## config.mk

```make
export PLATFORM = ihp-sg13g2
export DESIGN_NAME = uart_rx_fifo
export DESIGN_NICKNAME = d
export VERILOG_FILES = /design/src/rtl/uart_rx_fifo.sv
export SDC_FILE = /design/constraint.sdc
export NUM_CORES = 1
export LEC_CHECK = 0
export BUFFER_PORTS_ARGS = -buffer_cell sg13g2_buf_4
export CAP_MARGIN = 10
export CORE_MARGIN = 20
export CORE_UTILIZATION = 25
export DETAILED_ROUTE_END_ITERATION = 10
export RECOVER_POWER = 50
export SLEW_MARGIN = 0
export SYNTH_ARGS = -nofsm -noshare
export SYNTH_HDL_FRONTEND = slang
export SYNTH_SLANG_ARGS = --single-unit
export TNS_END_PERCENT = 30
```

## constraint.sdc

```tcl
create_clock -name clk -period 2 [get_ports clk]
set_clock_uncertainty 0.15 [all_clocks]
set_input_delay 0.4 -clock clk [delete_from_list [all_inputs] [get_ports clk]]
set_output_delay 0.4 -clock clk [all_outputs]
set_load 0.02 [all_outputs]
```

## src/rtl/uart_rx_fifo.sv

```systemverilog
`default_nettype none
// ============================================================================
// Module   : uart_rx_fifo
// Brief    : UART receive capture FSM feeding a byte FIFO with sticky overflow.
// Revision : 1.0 - initial release
// ============================================================================
module uart_rx_fifo #(
  parameter int DEPTH = 16,
  parameter int AW    = 4
) (
  input  logic          clk,
  input  logic          reset_n,
  input  logic [15:0]   rx_out,
  output logic          rx_clear,
  input  logic          pop,
  input  logic          clr_ovf,
  output logic [15:0]   out,
  output logic [AW:0]   count
);

  localparam logic [AW:0] c_full_cnt = (AW+1)'(DEPTH);
  localparam logic [AW:0] c_one_cnt  = (AW+1)'(1);
  localparam logic [AW-1:0] c_one_ptr = AW'(1);

  typedef enum logic [1:0] {
    ST_ARM    = 2'd0,
    ST_SETTLE = 2'd1,
    ST_WAIT   = 2'd2
  } state_t;

  state_t        r_state;
  state_t        w_state_nxt;
  logic          w_push;

  logic [7:0]    r_mem [DEPTH];
  logic [AW-1:0] r_wr_ptr;
  logic [AW-1:0] r_rd_ptr;
  logic [AW:0]   r_count;
  logic          r_ovf;

  logic          w_empty;
  logic          w_full;
  logic          w_do_pop;
  logic          w_do_push;
  logic          w_ovf_set;
  logic          w_unused_rx;

  assign w_unused_rx = ^rx_out[14:8];

  always_ff @(posedge clk or negedge reset_n) begin
    if (!reset_n) r_state <= ST_ARM;
    else          r_state <= w_state_nxt;
  end

  // SETTLE exists only to skip the receiver's stale status after a clear.
  always_comb begin
    w_state_nxt = r_state;
    w_push      = 1'b0;
    rx_clear    = 1'b0;
    case (r_state)
      ST_ARM: begin
        rx_clear    = 1'b1;
        w_state_nxt = ST_SETTLE;
      end
      ST_SETTLE: w_state_nxt = ST_WAIT;
      ST_WAIT: begin
        if (!rx_out[15]) begin
          w_push      = 1'b1;
          w_state_nxt = ST_ARM;
        end
      end
      default: w_state_nxt = ST_ARM;
    endcase
  end

  assign w_empty   = (r_count == '0);
  assign w_full    = (r_count == c_full_cnt);
  assign w_do_pop  = pop && !w_empty;
  // A pop on a full FIFO frees the slot the coincident push needs.
  assign w_do_push = w_push && (!w_full || w_do_pop);
  assign w_ovf_set = w_push && w_full && !w_do_pop;

  always_ff @(posedge clk) begin
    if (w_do_push) r_mem[r_wr_ptr] <= rx_out[7:0];
  end

  always_ff @(posedge clk or negedge reset_n) begin
    if (!reset_n) begin
      r_wr_ptr <= '0;
      r_rd_ptr <= '0;
      r_count  <= '0;
      r_ovf    <= 1'b0;
    end else begin
      if (w_do_push) r_wr_ptr <= r_wr_ptr + c_one_ptr;
      if (w_do_pop)  r_rd_ptr <= r_rd_ptr + c_one_ptr;
      case ({w_do_push, w_do_pop})
        2'b10:   r_count <= r_count + c_one_cnt;
        2'b01:   r_count <= r_count - c_one_cnt;
        default: r_count <= r_count;
      endcase
      if (w_ovf_set)    r_ovf <= 1'b1;
      else if (clr_ovf) r_ovf <= 1'b0;
    end
  end

  assign count = r_count;
  assign out   = {w_empty, r_ovf, 6'b0, w_empty ? 8'h00 : r_mem[r_rd_ptr]};

endmodule
`default_nettype wire

```

==> results of run 1 <==
==> registers in the layout, indices dropped and copies added (netlist names) <==
register and count:
count 5, r_mem 128, r_ovf 1, r_rd_ptr 4, r_state 2, r_wr_ptr 4
==> per-layer routing <==
layer	track usage, %	share of wire [%]
Metal4	0	1.3
Metal2	10.1	55
Metal3	6.48	43
Metal5	0	0
==> stage by stage <==
stage | setup slack [ps] | cell area (um^2) | hold WS [ps] | util [%]
after floorplan | 342 | 13600 | 99.8 | -
after global placement | 112 | 13800 | 114 | 28.0
after detailed placement | 130 | 13800 | 118 | 28.0
after CTS | -94.8 | 15400 | 47.7 | 31.3
after global routing | -135 | 15500 | 29.7 | 31.4
final | -45.4 | 15500 | 82.3 | 31.4
==> critical path: stages (launching register included) <==
cell      delay (ps)
dfrbpq_2         250
buf_16           110
mux4_1           200
nand2b_1          70
o21ai_1           50
a221oi_1         250
buf_4            190
==> power by group through the flow <==
stage / sequential [W] / combinational (W) / clock (W)
floorplan: 0.00547 / 0.00224 / 0
global placement: 0.00564 / 0.00287 / 0
detailed placement: 0.00566 / 0.00289 / 0
CTS: 0.00563 / 0.00295 / 0.00346
global route: 0.00570 / 0.00318 / 0.00361
finish: 0.00561 / 0.00295 / 0.00342
==> kinds of logic (layout without fill, tap and decap cells) <==
| group | count (synthesis) | after routing | share of synthesized area [%] |
|---|---|---|---|
| buffers and inverters | 67 | 171 | 6.34 |
| AOI/OAI and AO/OA | 26 | 26 | 2.26 |
| xor gates and xnor gates | 11 | 11 | 1.26 |
| muxes | 168 | 168 | 29.2 |
| other | 2 | 134 | 0.115 |
| DFF | 144 | 144 | 55.9 |
| and+or+nand+nor | 67 | 67 | 4.98 |
==> final timing paths <==
check | startpoint | endpoint | slack (ps) | cells past startpoint
min in group asynchronous | reset_n | r_state[1] | 420 | 2
min reg2reg | r_state[0] | r_state[0] | 120 | 1
max in group asynchronous | reset_n | r_wr_ptr[3] | 1240 | 2
max | r_rd_ptr[0] | out[1] | -50 | 6
max reg2reg | r_state[0] | r_mem[12][4] | 170 | 7
min | rx_out[6] | r_mem[12][6] | 80 | 2
==> what timing repair did <==
action | in CTS | in global routing
hold buffers | 0 | 0
setup buffers | 2 | 10
pin swaps | 2 | 2
endpoints found under the hold margin | 0 | 0
endpoints found under the setup margin | 8 | 8
resized for setup | 8 | 3
==> cells in the final DEF, fill, tap and decap left out, drive strengths merged, types with 3 or more instances in the layout <==
cell      n
xnor2     8
dfrbpq  144
xor2      3
nor2b     6
tielo     6
buf     150
tiehi   128
a221oi    8
mux2    136
nand3    12
and2      3
mux4     32
inv      20
o21ai    14
nor3      3
nor2     13
nand4     8
nor4      4
nand2b   13
==> layout make-up <==
cell class,count,area [um^2],share of cell area (%)
Sequential cell,144,7060,45.7
Multi-Input combinational cell,272,4760,30.8
Inverter,4,21.8,0.141
Clock inverter,16,87.1,0.564
Timing Repair Buffer,102,1050,6.79
Tie cell,134,973,6.29
Clock buffer,49,1500,9.73
==> results.rst, run 1 <==
.. list-table::
   :header-rows: 1

   * - Metric
     - Value
   * - Result of the run
     - finished with violations
   * - Violated checks
     - fanout limit, setup timing
   * - Ranking of synthesized cells by area
     - dfrbpq_1 56%, mux2_1 20%, mux4_1 9.7%
   * - Final min period
     - 2050 ps
   * - Number of nets still failing antenna checks after routing
     - 0
   * - Post-synthesis instance area
     - 12,600 um^2
   * - Startpoint class of the critical path
     - flop
   * - Signal arrival time at the worst endpoint
     - 1500 ps
   * - Source-to-sink clock delay at the later pin of the worst-skew pair
     - 360 ps
   * - Max-fanout violation count
     - 1
   * - CTS buffer count
     - 49
   * - Most frequent cells after synthesis
     - 144 x dfrbpq_1, 136 x mux2_1, 36 x buf_1
   * - Number of failing setup endpoints in the final timing report
     - 5
   * - RSZ-0062 raised after global routing
     - yes
   * - Register area share after synthesis
     - 55.9%
   * - Max-cap violations
     - 0
   * - Max-slew violation count
     - 0
   * - Floorplan core area
     - 49,100 um^2
   * - Final critical-path share of the clock period
     - 102%
   * - Area growth syn-to-layout
     - 22.3%
   * - Iteration count of the initial detailed-routing pass
     - 4
   * - Required time of the critical path
     - 1450 ps
   * - Fmax
     - 0.489 GHz
   * - CP Class
     - reg2out
   * - Overall overflow remaining after global route
     - 0
   * - Total routed wire length on the Metal2 layer
     - 11,600 um
   * - Share of Yosys cell area claimed by the top area cell type
     - 55.9%
   * - Type of destination of the critical path
     - output port
   * - Max H-tree Level
     - 5
   * - Count of mapped cells out of synthesis
     - 485
   * - Detail Placement HPWL
     - 15,000 um
   * - Total via count after detailed routing
     - 4,139
   * - Floorplan die area
     - 70,100 um^2
   * - Clock input transition at the sequential cells of the worst setup and hold paths
     - 30 ps
   * - First-pass GRT wire length
     - 31,800 um
   * - Drt drc
     - 0
   * - Number of tap instances
     - 0
   * - Post-Layout Cell Count
     - 721
   * - Static power due to leakage
     - 2210 nW
   * - Vias in the first global route
     - 4,464
   * - Num rows
     - 58
   * - Metal3 routed wirelength
     - 9080 um
   * - Buffer levels on the longest clock path
     - 3
   * - Count of synthesis-stage warnings from yosys
     - 1
   * - Ports
     - 42
   * - Combinational group share of total power
     - 24.6%
   * - Min setup slack post-route
     - -45.4 ps
   * - Largest area contributor in the netlist
     - dfrbpq_1
   * - Final hold violation count
     - 0
   * - Count of input and output buffers
     - 28
   * - Metal4 wire len
     - 274 um
   * - Worst rel slew slack
     - 86.0%
   * - Internal power
     - 0.00939 W
   * - Number of nets at the end of the flow
     - 727
   * - Cell with the most instances after synthesis
     - dfrbpq_1
   * - Class of the most critical hold timing path
     - in2reg
   * - Starting utilization of the core area
     - 25.7%
   * - Number of storage elements in the synthesis netlist
     - 144
   * - Average wire length per cell after detail routing
     - 29.1 um
   * - Most common flop cell mapped by yosys
     - dfrbpq_1
   * - Actual slew at the worst max-slew pin
     - 352 ps
   * - Synthesized area divided by synthesized cell count
     - 26.0 um^2
   * - CTS tree
     - done
   * - Total routing usage reported by global routing
     - 4.05%
   * - Clock tree sinks
     - 144
   * - Proportion of layout cells with a drive suffix above 1
     - 11.8%
   * - Antenna cell count
     - 0
   * - Instance count after placement with tap cells included
     - 644
   * - Final routed wirelength across all metal layers
     - 21,000 um
   * - CP max FO
     - 7
   * - Drt via density
     - 5.74
   * - Power density over the cells
     - 775 nW/um^2
   * - Final setup TNS
     - -130 ps
   * - Sw frac
     - 21.6%
   * - Number of DRC markers after the initial detailed-route iteration
     - 181
   * - Worst VDD drop
     - 8050 uV
   * - Count of fill cells added during filler insertion
     - 3,158
   * - Number of antenna violations at the first check in global routing
     - 0
   * - Switching power of the nets
     - 0.00259 W
   * - Clock network fraction of total power
     - 28.6%
   * - Horizontal die dimension
     - 265 um
   * - Number of unique standard cell types used by synthesis
     - 30
   * - Total power consumption of the routed design
     - 0.0120 W
   * - Die extent in y
     - 265 um
   * - Routability congestion estimate
     - 0.456
   * - Clock root buffer master
     - buf_8
   * - Largest net degree at the start of global routing
     - 17
   * - Proportion of power drawn by flip-flops and latches
     - 46.8%
Note: power is estimated with default switching activity, not from simulation.
==> run 2, diff against run 1 <==
==> constraint.sdc (replaced) <==
create_clock -name clk -period 1.94 [get_ports clk]
set_clock_uncertainty 0.15 [all_clocks]
set_input_delay 0.388 -clock clk [delete_from_list [all_inputs] [get_ports clk]]
set_output_delay 0.388 -clock clk [all_outputs]
set_load 0.02 [all_outputs]
==> run 2 against run 1 <==
Against the previous run: the flow still finishes with violations (fanout limit, setup timing); worst hold slack worse by 6.8 ps; final area is 0.48% higher; critical path type unchanged; worst setup slack worse by 32 ps; first-iteration DRC count is 9.9% lower; flip-flop and latch count is the same; sequential power grew 3%; combinational power is 6% higher; power is 3.8% higher; clock power grew 4%.
==> results.rst, run 2 (synthesis gave the netlist of run 1 again) <==
.. list-table::
   :header-rows: 1

   * - Metric
     - Value
   * - Result of the run
     - finished with violations
   * - Violated checks
     - fanout limit, setup timing
   * - Biggest cell delay along the critical path
     - 270 ps (+20 ps)
   * - Slack of the worst reg-to-reg path
     - 100 ps (-70 ps)
   * - Number of nets still failing antenna checks after routing
     - 0 (unchanged)
   * - Horizontal die dimension
     - 265 um (unchanged)
   * - Crit. Startpoint
     - r_rd_ptr[0]
   * - Number of failing setup endpoints in the final timing report
     - 7 (+2)
   * - Vias in the first global route
     - 4,467 (+0.067%)
   * - First-pass GRT wire length
     - 32,100 um (+1.1%)
   * - Clock root buffer master
     - buf_8
   * - Startpoint class of the critical path
     - flop
   * - Die extent in y
     - 265 um (unchanged)
   * - Cell chain of the critical path
     - buf_8, mux4_1, nand2b_1, o21ai_1, a221oi_1, buf_4
   * - Largest reg by FF count
     - r_mem
   * - Destination of the worst register-to-register timing path
     - r_mem[11][2]
   * - CP Class
     - reg2out
   * - Largest net degree at the start of global routing
     - 17 (unchanged)
   * - Total via count after detailed routing
     - 4,040 (-2.4%)
   * - Proportion of layout cells with a drive suffix above 1
     - 13.5% (+1.7 points)
   * - Number of flip-flops in the largest register
     - 128 (unchanged)
   * - Total routing usage reported by global routing
     - 4.11% (+0.056 points)
   * - Proportion of power drawn by flip-flops and latches
     - 46.3% (-0.5 points)
   * - Sw frac
     - 21.6% (+0.029 points)
   * - Routability congestion estimate
     - 0.456 (about the same)
   * - Num rows
     - 58 (unchanged)
   * - Post-Layout Cell Count
     - 720 (-0.14%)
   * - Clock input transition at the sequential cells of the worst setup and hold paths
     - 20 ps (about the same)
   * - Number of antenna violations at the first check in global routing
     - 0 (unchanged)
   * - Ports
     - 42 (unchanged)
   * - Final critical-path share of the clock period
     - 104%
   * - Clock tree sinks
     - 144 (unchanged)
   * - Combinational group share of total power
     - 25.1% (+0.5 points)
   * - Signal arrival time at the worst endpoint
     - 1480 ps (-20 ps)
   * - Floorplan die area
     - 70,100 um^2 (unchanged)
   * - Clock network fraction of total power
     - 28.6% (about the same)
   * - Area growth syn-to-layout
     - 22.9%
   * - Count of input and output buffers
     - 28 (unchanged)
   * - Drt via density
     - 5.61 (-2.3%)
   * - Class of the most critical hold timing path
     - in2async
   * - Max H-tree Level
     - 5 (unchanged)
   * - Iteration count of the initial detailed-routing pass
     - 4 (unchanged)
   * - Final setup TNS
     - -257 ps (-127 ps)
   * - Fmax
     - 0.496 GHz
   * - Internal power
     - 0.00975 W (+3.8%)
   * - Source-to-sink clock delay at the later pin of the worst-skew pair
     - 370 ps (about the same)
   * - CTS tree
     - done
   * - Drt drc
     - 0 (unchanged)
   * - Overall overflow remaining after global route
     - 0 (unchanged)
   * - Required time of the critical path
     - 1400 ps (-50 ps)
   * - Count of fill cells added during filler insertion
     - 3,129 (-0.92%)
   * - RSZ-0062 raised after global routing
     - yes
   * - Commonest non-fill, non-tap cells in the layout
     - 141 x dfrbpq_1, 136 x mux2_1, 128 x tiehi, 57 x buf_1, 39 x buf_8
   * - Final hold violation count
     - 0 (unchanged)
   * - FF-to-FF path depth
     - 7 (unchanged)
   * - Average wire length per cell after detail routing
     - 29.0 um (-0.45%)
   * - Actual slew at the worst max-slew pin
     - 344 ps (-7.73 ps)
   * - Switching power of the nets
     - 0.00269 W (+4.0%)
   * - Number of tap instances
     - 0 (unchanged)
   * - Buffer levels on the longest clock path
     - 3 (unchanged)
   * - Worst Setup EP
     - out[1]
   * - Max-slew violation count
     - 0 (unchanged)
   * - Number of nets at the end of the flow
     - 726 (-0.14%)
   * - Starting utilization of the core area
     - 25.7% (unchanged)
   * - CTS buffer count
     - 49 (unchanged)
   * - Floorplan core area
     - 49,100 um^2 (unchanged)
   * - Worst VDD drop
     - 7790 uV (-3.2%)
   * - Static power due to leakage
     - 2210 nW (about the same)
   * - Final routed wirelength across all metal layers
     - 20,900 um (-0.59%)
   * - Power density over the cells
     - 801 nW/um^2 (+3.3%)
   * - CP max FO
     - 8 (+1)
   * - Leading cell type in the layout, fill and taps excluded
     - dfrbpq_1
   * - Type of destination of the critical path
     - output port
   * - Final min period
     - 2020 ps
   * - Reg-to-reg startpoint
     - r_state[0]
   * - Antenna cell count
     - 0 (unchanged)
   * - Slowest-stage cell, CP
     - a221oi_1
   * - Instance count after placement with tap cells included
     - 648 (+0.62%)
   * - Min setup slack post-route
     - -77.2 ps (-31.7 ps)
   * - Max-fanout violation count
     - 1 (unchanged)
   * - Max-cap violations
     - 0 (unchanged)
   * - Number of DRC markers after the initial detailed-route iteration
     - 163 (-9.9%)
   * - Worst rel slew slack
     - 86.3% (+0.31 points)
   * - Detail Placement HPWL
     - 14,800 um (-0.96%)
==> run 2: cell count changes in the layout (fill, tap and decap cells not counted), sizes merged <==
cell	change
dlygate4sd2	-1
==> run 2: worst min-delay path by stage <==
stage | from | end | slack [ps] | cells after the start
2_1_floorplan | r_state[0] | r_state[0] | 100 | 1
5_1_grt | rx_out[4] | r_mem[13][4] | 40 | 2
3_5_place_dp | r_state[0] | r_state[0] | 120 | 1
3_3_place_gp | r_state[0] | r_state[0] | 110 | 1
4_1_cts | reset_n | r_ovf | 30 | 1
6_report | reset_n | r_ovf | 80 | 1
==> run 2: per-layer routing <==
metal | wire (um) | track usage [%]
Metal4 | 129 | 0
Metal2 | 11600 | 10.4
Metal5 | 0 | 0
Metal3 | 9120 | 6.46
==> run 2: power groups by stage <==
stage,sequential (W),combinational [W],clock (W)
global placement,0.00579,0.00298,0
global route,0.00584,0.00337,0.00373
detailed placement,0.00581,0.00299,0
finish,0.00576,0.00313,0.00355
CTS,0.00578,0.00317,0.00358
floorplan,0.00563,0.00231,0
==> run 2: per-stage QoR <==
step	utilization (%)	cell area (um^2)	hold WS (ps)	power, W	worst slack (ps)
2_1_floorplan	-	13600	99.8	0.00794	294
3_3_place_gp	28.1	13800	113	0.00877	130
3_5_place_dp	28.1	13800	119	0.00880	126
4_1_cts	31.7	15600	27.2	0.0125	-100
5_1_grt	31.6	15500	42.3	0.0129	-179
6_report	31.6	15500	75.5	0.0124	-77.2
==> run 2: critical path, delay by kind of cell, from the launching register on <==
| kind | cells | cell delay (ps) |
|---|---|---|
| compound gates | 2 | 330 |
| buf+inv | 2 | 300 |
| flops | 1 | 190 |
| mux | 1 | 210 |
| simple gates | 1 | 80 |
==> run 2: repair_timing <==
item / 4_1_cts / 5_1_grt
resized for setup: 11 / 4
setup buffers: 6 / 1
hold buffers: 0 / 0
pin swaps: 2 / 3
endpoints found under the hold margin: 0 / 0
endpoints found under the setup margin: 8 / 8
==> run 2: final cells by class <==
cell class                 instances  area, um^2  share of cell area, %
clock inverter                    16        87.1                  0.561
inverter                           4        21.8                  0.140
timing repair buffer             101        1120                   7.23
clock buffer                      49        1500                   9.69
tie                              134         973                   6.26
sequential                       144        7060                   45.5
multi-input combinational        272        4760                   30.6
==> run 3, diff against run 2 <==
--- a/config.mk
+++ b/config.mk
@@ -7,6 +7,7 @@
 export LEC_CHECK = 0
 export BUFFER_PORTS_ARGS = -buffer_cell sg13g2_buf_4
 export CAP_MARGIN = 10
+export CORE_ASPECT_RATIO = 0.8
 export CORE_MARGIN = 20
 export CORE_UTILIZATION = 25
 export DETAILED_ROUTE_END_ITERATION = 10
==> run 3 against run 2 <==
Against the previous run: the run still ends with fanout limit, setup timing unresolved; die area grew 0.16%; maximum frequency grew 0.12%; count of clock-buffer cells in the layout is the same; flip-flop and latch count is the same; worst setup slack gained 2.4 ps.
==> results.rst, run 3 (synthesis gave the netlist of run 1 again) <==
.. list-table::
   :header-rows: 1

   * - Metric
     - Value
   * - Worst Setup EP
     - out[1]
   * - First-pass GRT wire length
     - 32,400 um (+0.90%)
   * - Die extent in y
     - 241 um (-9.0%)
   * - Area occupied by multi-input gates
     - 4750 um^2 (-0.15%)
   * - CP Class
     - reg2out
   * - Horizontal die dimension
     - 291 um (+10%)
   * - Area growth syn-to-layout
     - 22.5%
   * - Leading cell type in the layout, fill and taps excluded
     - dfrbpq_1
   * - Sw frac
     - 21.6% (about the same)
   * - Actual slew at the worst max-slew pin
     - 344 ps (-0.0985 ps)
   * - CTS buffer count
     - 49 (unchanged)
   * - FF+latch area
     - 7060 um^2 (unchanged)
   * - Clock input transition at the sequential cells of the worst setup and hold paths
     - 30 ps (about the same)
   * - Source-to-sink clock delay at the later pin of the worst-skew pair
     - 360 ps (about the same)
   * - Slack of the worst reg-to-reg path
     - 180 ps (+80 ps)
   * - Non-Filler Cell Area, Final
     - 15,500 um^2 (-0.39%)
   * - Reg-to-reg startpoint
     - count[2]
   * - Clock tree sinks
     - 144 (unchanged)
   * - Max-slew violation count
     - 0 (unchanged)
   * - GR Util Metal4
     - 0% (unchanged)
   * - Max H-tree Level
     - 5 (unchanged)
   * - FF-to-FF path depth
     - 7 (unchanged)
   * - Internal power
     - 0.00971 W (-0.36%)
   * - Routability congestion estimate
     - 0.481 (+5.5%)
   * - Largest net degree at the start of global routing
     - 17 (unchanged)
   * - Ports
     - 42 (unchanged)
   * - Buffer levels on the longest clock path
     - 3 (unchanged)
   * - Global routing usage on Metal2
     - 8.64% (-1.7 points)
   * - Required time of the critical path
     - 1400 ps (about the same)
   * - Proportion of layout cells with a drive suffix above 1
     - 13.3% (-0.17 points)
   * - Highest-utilization routing layer at the global route stage
     - Metal2
   * - Drt via density
     - 5.63 (+0.39%)
   * - Vias in the first global route
     - 4,562 (+2.1%)
   * - Proportion of power drawn by flip-flops and latches
     - 46.6% (+0.3 points)
   * - Combinational group share of total power
     - 24.7% (-0.4 points)
   * - Antenna cell count
     - 0 (unchanged)
   * - Max-fanout violation count
     - 1 (unchanged)
   * - Class of the most critical hold timing path
     - in2reg
   * - Total routed wire length on the Metal2 layer
     - 10,100 um (-13%)
   * - Total via count after detailed routing
     - 4,022 (-0.45%)
   * - Cell area after placement
     - 13,800 um^2 (-0.20%)
   * - Number of nets still failing antenna checks after routing
     - 0 (unchanged)
   * - Metal3 routed wirelength
     - 10,800 um (+19%)
   * - Final min period
     - 2010 ps (-2.45 ps)
   * - Fmax
     - 0.496 GHz (+0.12%)
   * - Count of input and output buffers
     - 28 (unchanged)
   * - Signal arrival time at the worst endpoint
     - 1480 ps (about the same)
   * - CP max FO
     - 6 (-2)
   * - Type of destination of the critical path
     - output port
   * - Global-route track usage on Metal3
     - 7.74% (+1.3 points)
   * - Num rows
     - 52 (-10%)
   * - Destination of the worst register-to-register timing path
     - r_mem[7][0]
   * - Number of tap instances
     - 0 (unchanged)
   * - RSZ-0062 raised after global routing
     - yes
   * - Iteration count of the initial detailed-routing pass
     - 4 (unchanged)
   * - Number of flip-flops in the largest register
     - 128 (unchanged)
   * - Detail Placement HPWL
     - 15,200 um (+2.4%)
   * - Count of fill cells added during filler insertion
     - 3,152 (+0.74%)
   * - Final routed wirelength across all metal layers
     - 21,100 um (+1.1%)
   * - Static power due to leakage
     - 2220 nW (+0.74%)
   * - Max-cap violations
     - 0 (unchanged)
   * - Drt drc
     - 0 (unchanged)
   * - Floorplan core area
     - 49,300 um^2 (+0.41%)
   * - Min setup slack post-route
     - -74.7 ps (+2.45 ps)
   * - Clock network fraction of total power
     - 28.7% (about the same)
   * - Power density over the cells
     - 801 nW/um^2 (about the same)
   * - Starting utilization of the core area
     - 25.6% (-0.10 points)
   * - Clock root buffer master
     - buf_8
   * - Final critical-path share of the clock period
     - 104% (-0.13 points)
   * - Largest reg by FF count
     - r_mem
   * - Result of the run
     - finished with violations
   * - Overall overflow remaining after global route
     - 0 (unchanged)
   * - Number of antenna violations at the first check in global routing
     - 0 (unchanged)
   * - Violated checks
     - fanout limit, setup timing
   * - Floorplan die area
     - 70,200 um^2 (+0.16%)
   * - Number of failing setup endpoints in the final timing report
     - 8 (+1)
   * - Average wire length per cell after detail routing
     - 29.6 um (+1.9%)
   * - Worst VDD drop
     - 8020 uV (+2.9%)
   * - Crit. Startpoint
     - r_rd_ptr[0]
   * - Number of DRC markers after the initial detailed-route iteration
     - 130 (-20%)
   * - Startpoint class of the critical path
     - flop
   * - Total power consumption of the routed design
     - 0.0124 W (-0.36%)
   * - Total routing usage reported by global routing
     - 4.08% (-0.026 points)
   * - Metal4 wire len
     - 208 um (+61%)
   * - Switching power of the nets
     - 0.00268 W (-0.36%)
   * - Commonest non-fill, non-tap cells in the layout
     - 141 x dfrbpq_1, 136 x mux2_1, 128 x tiehi, 53 x buf_1, 40 x buf_8
   * - Number of nets at the end of the flow
     - 720 (-0.83%)
   * - CTS tree
     - done
   * - Final hold violation count
     - 0 (unchanged)
   * - Worst rel slew slack
     - 86.3% (about the same)
==> run 3: final cells by class <==
| cell class | instances | share of cell area (%) |
|---|---|---|
| flip-flops and latches | 144 | 45.6 |
| multi-input cells | 272 | 30.7 |
| clock buffers | 49 | 9.73 |
| repair buffers | 95 | 6.92 |
| tie cells | 134 | 6.29 |
| clock inverters | 16 | 0.563 |
| inverters | 4 | 0.141 |
==> run 3: timing repair <==
| action | 4_1_cts | 5_1_grt |
|---|---|---|
| setup buffers | 2 | 0 |
| gates resized for setup | 16 | 4 |
| endpoints found under the setup margin | 8 | 8 |
| pin swaps | 3 | 3 |
| hold buffers | 0 | 0 |
==> run 3: worst min path at each step <==
stage,slack [ps],from,cells past startpoint,end
after floorplan,100,r_state[0],1,r_state[0]
after global placement,110,r_state[0],1,r_state[0]
final,70,rx_out[2],2,r_mem[13][2]
after global routing,40,rx_out[2],2,r_mem[9][2]
after CTS,50,reset_n,1,r_ovf
after detailed placement,120,r_state[0],1,r_state[0]
==> run 3: power by group through the flow <==
stage | clock network [W] | registers [W] | logic (W)
finish | 0.00355 | 0.00578 | 0.00306
detailed placement | 0 | 0.00582 | 0.00298
floorplan | 0 | 0.00563 | 0.00231
global placement | 0 | 0.00580 | 0.00294
global route | 0.00374 | 0.00587 | 0.00331
CTS | 0.00359 | 0.00580 | 0.00312
==> run 3: per-layer routing <==
metal	vias up	part of all wire, %
Metal1	2215	-
Metal2	1773	48
Metal3	32	51
Metal4	2	0.99
Metal5	-	0.047
==> run 3: through the flow <==
step / hold WS (ps) / utilization [%] / std cells / setup slack (ps) / TNS (ps)
2_1_floorplan: 99.8 / - / 617 / 294 / 0
3_3_place_gp: 113 / 27.9 / 647 / 176 / 0
3_5_place_dp: 118 / 27.9 / 647 / 150 / 0
4_1_cts: 48.0 / 31.4 / 714 / -134 / -879
5_1_grt: 42.4 / 31.3 / 714 / -204 / -1460
6_report: 72.3 / 31.3 / 714 / -74.7 / -295
==> run 3: critical path, stage by stage (launching register included) <==
cell	delay [ps]
dfrbpq_2	190
buf_8	90
buf_16	80
mux4_1	200
nand2b_1	80
o21ai_1	60
a221oi_1	220
buf_4	180
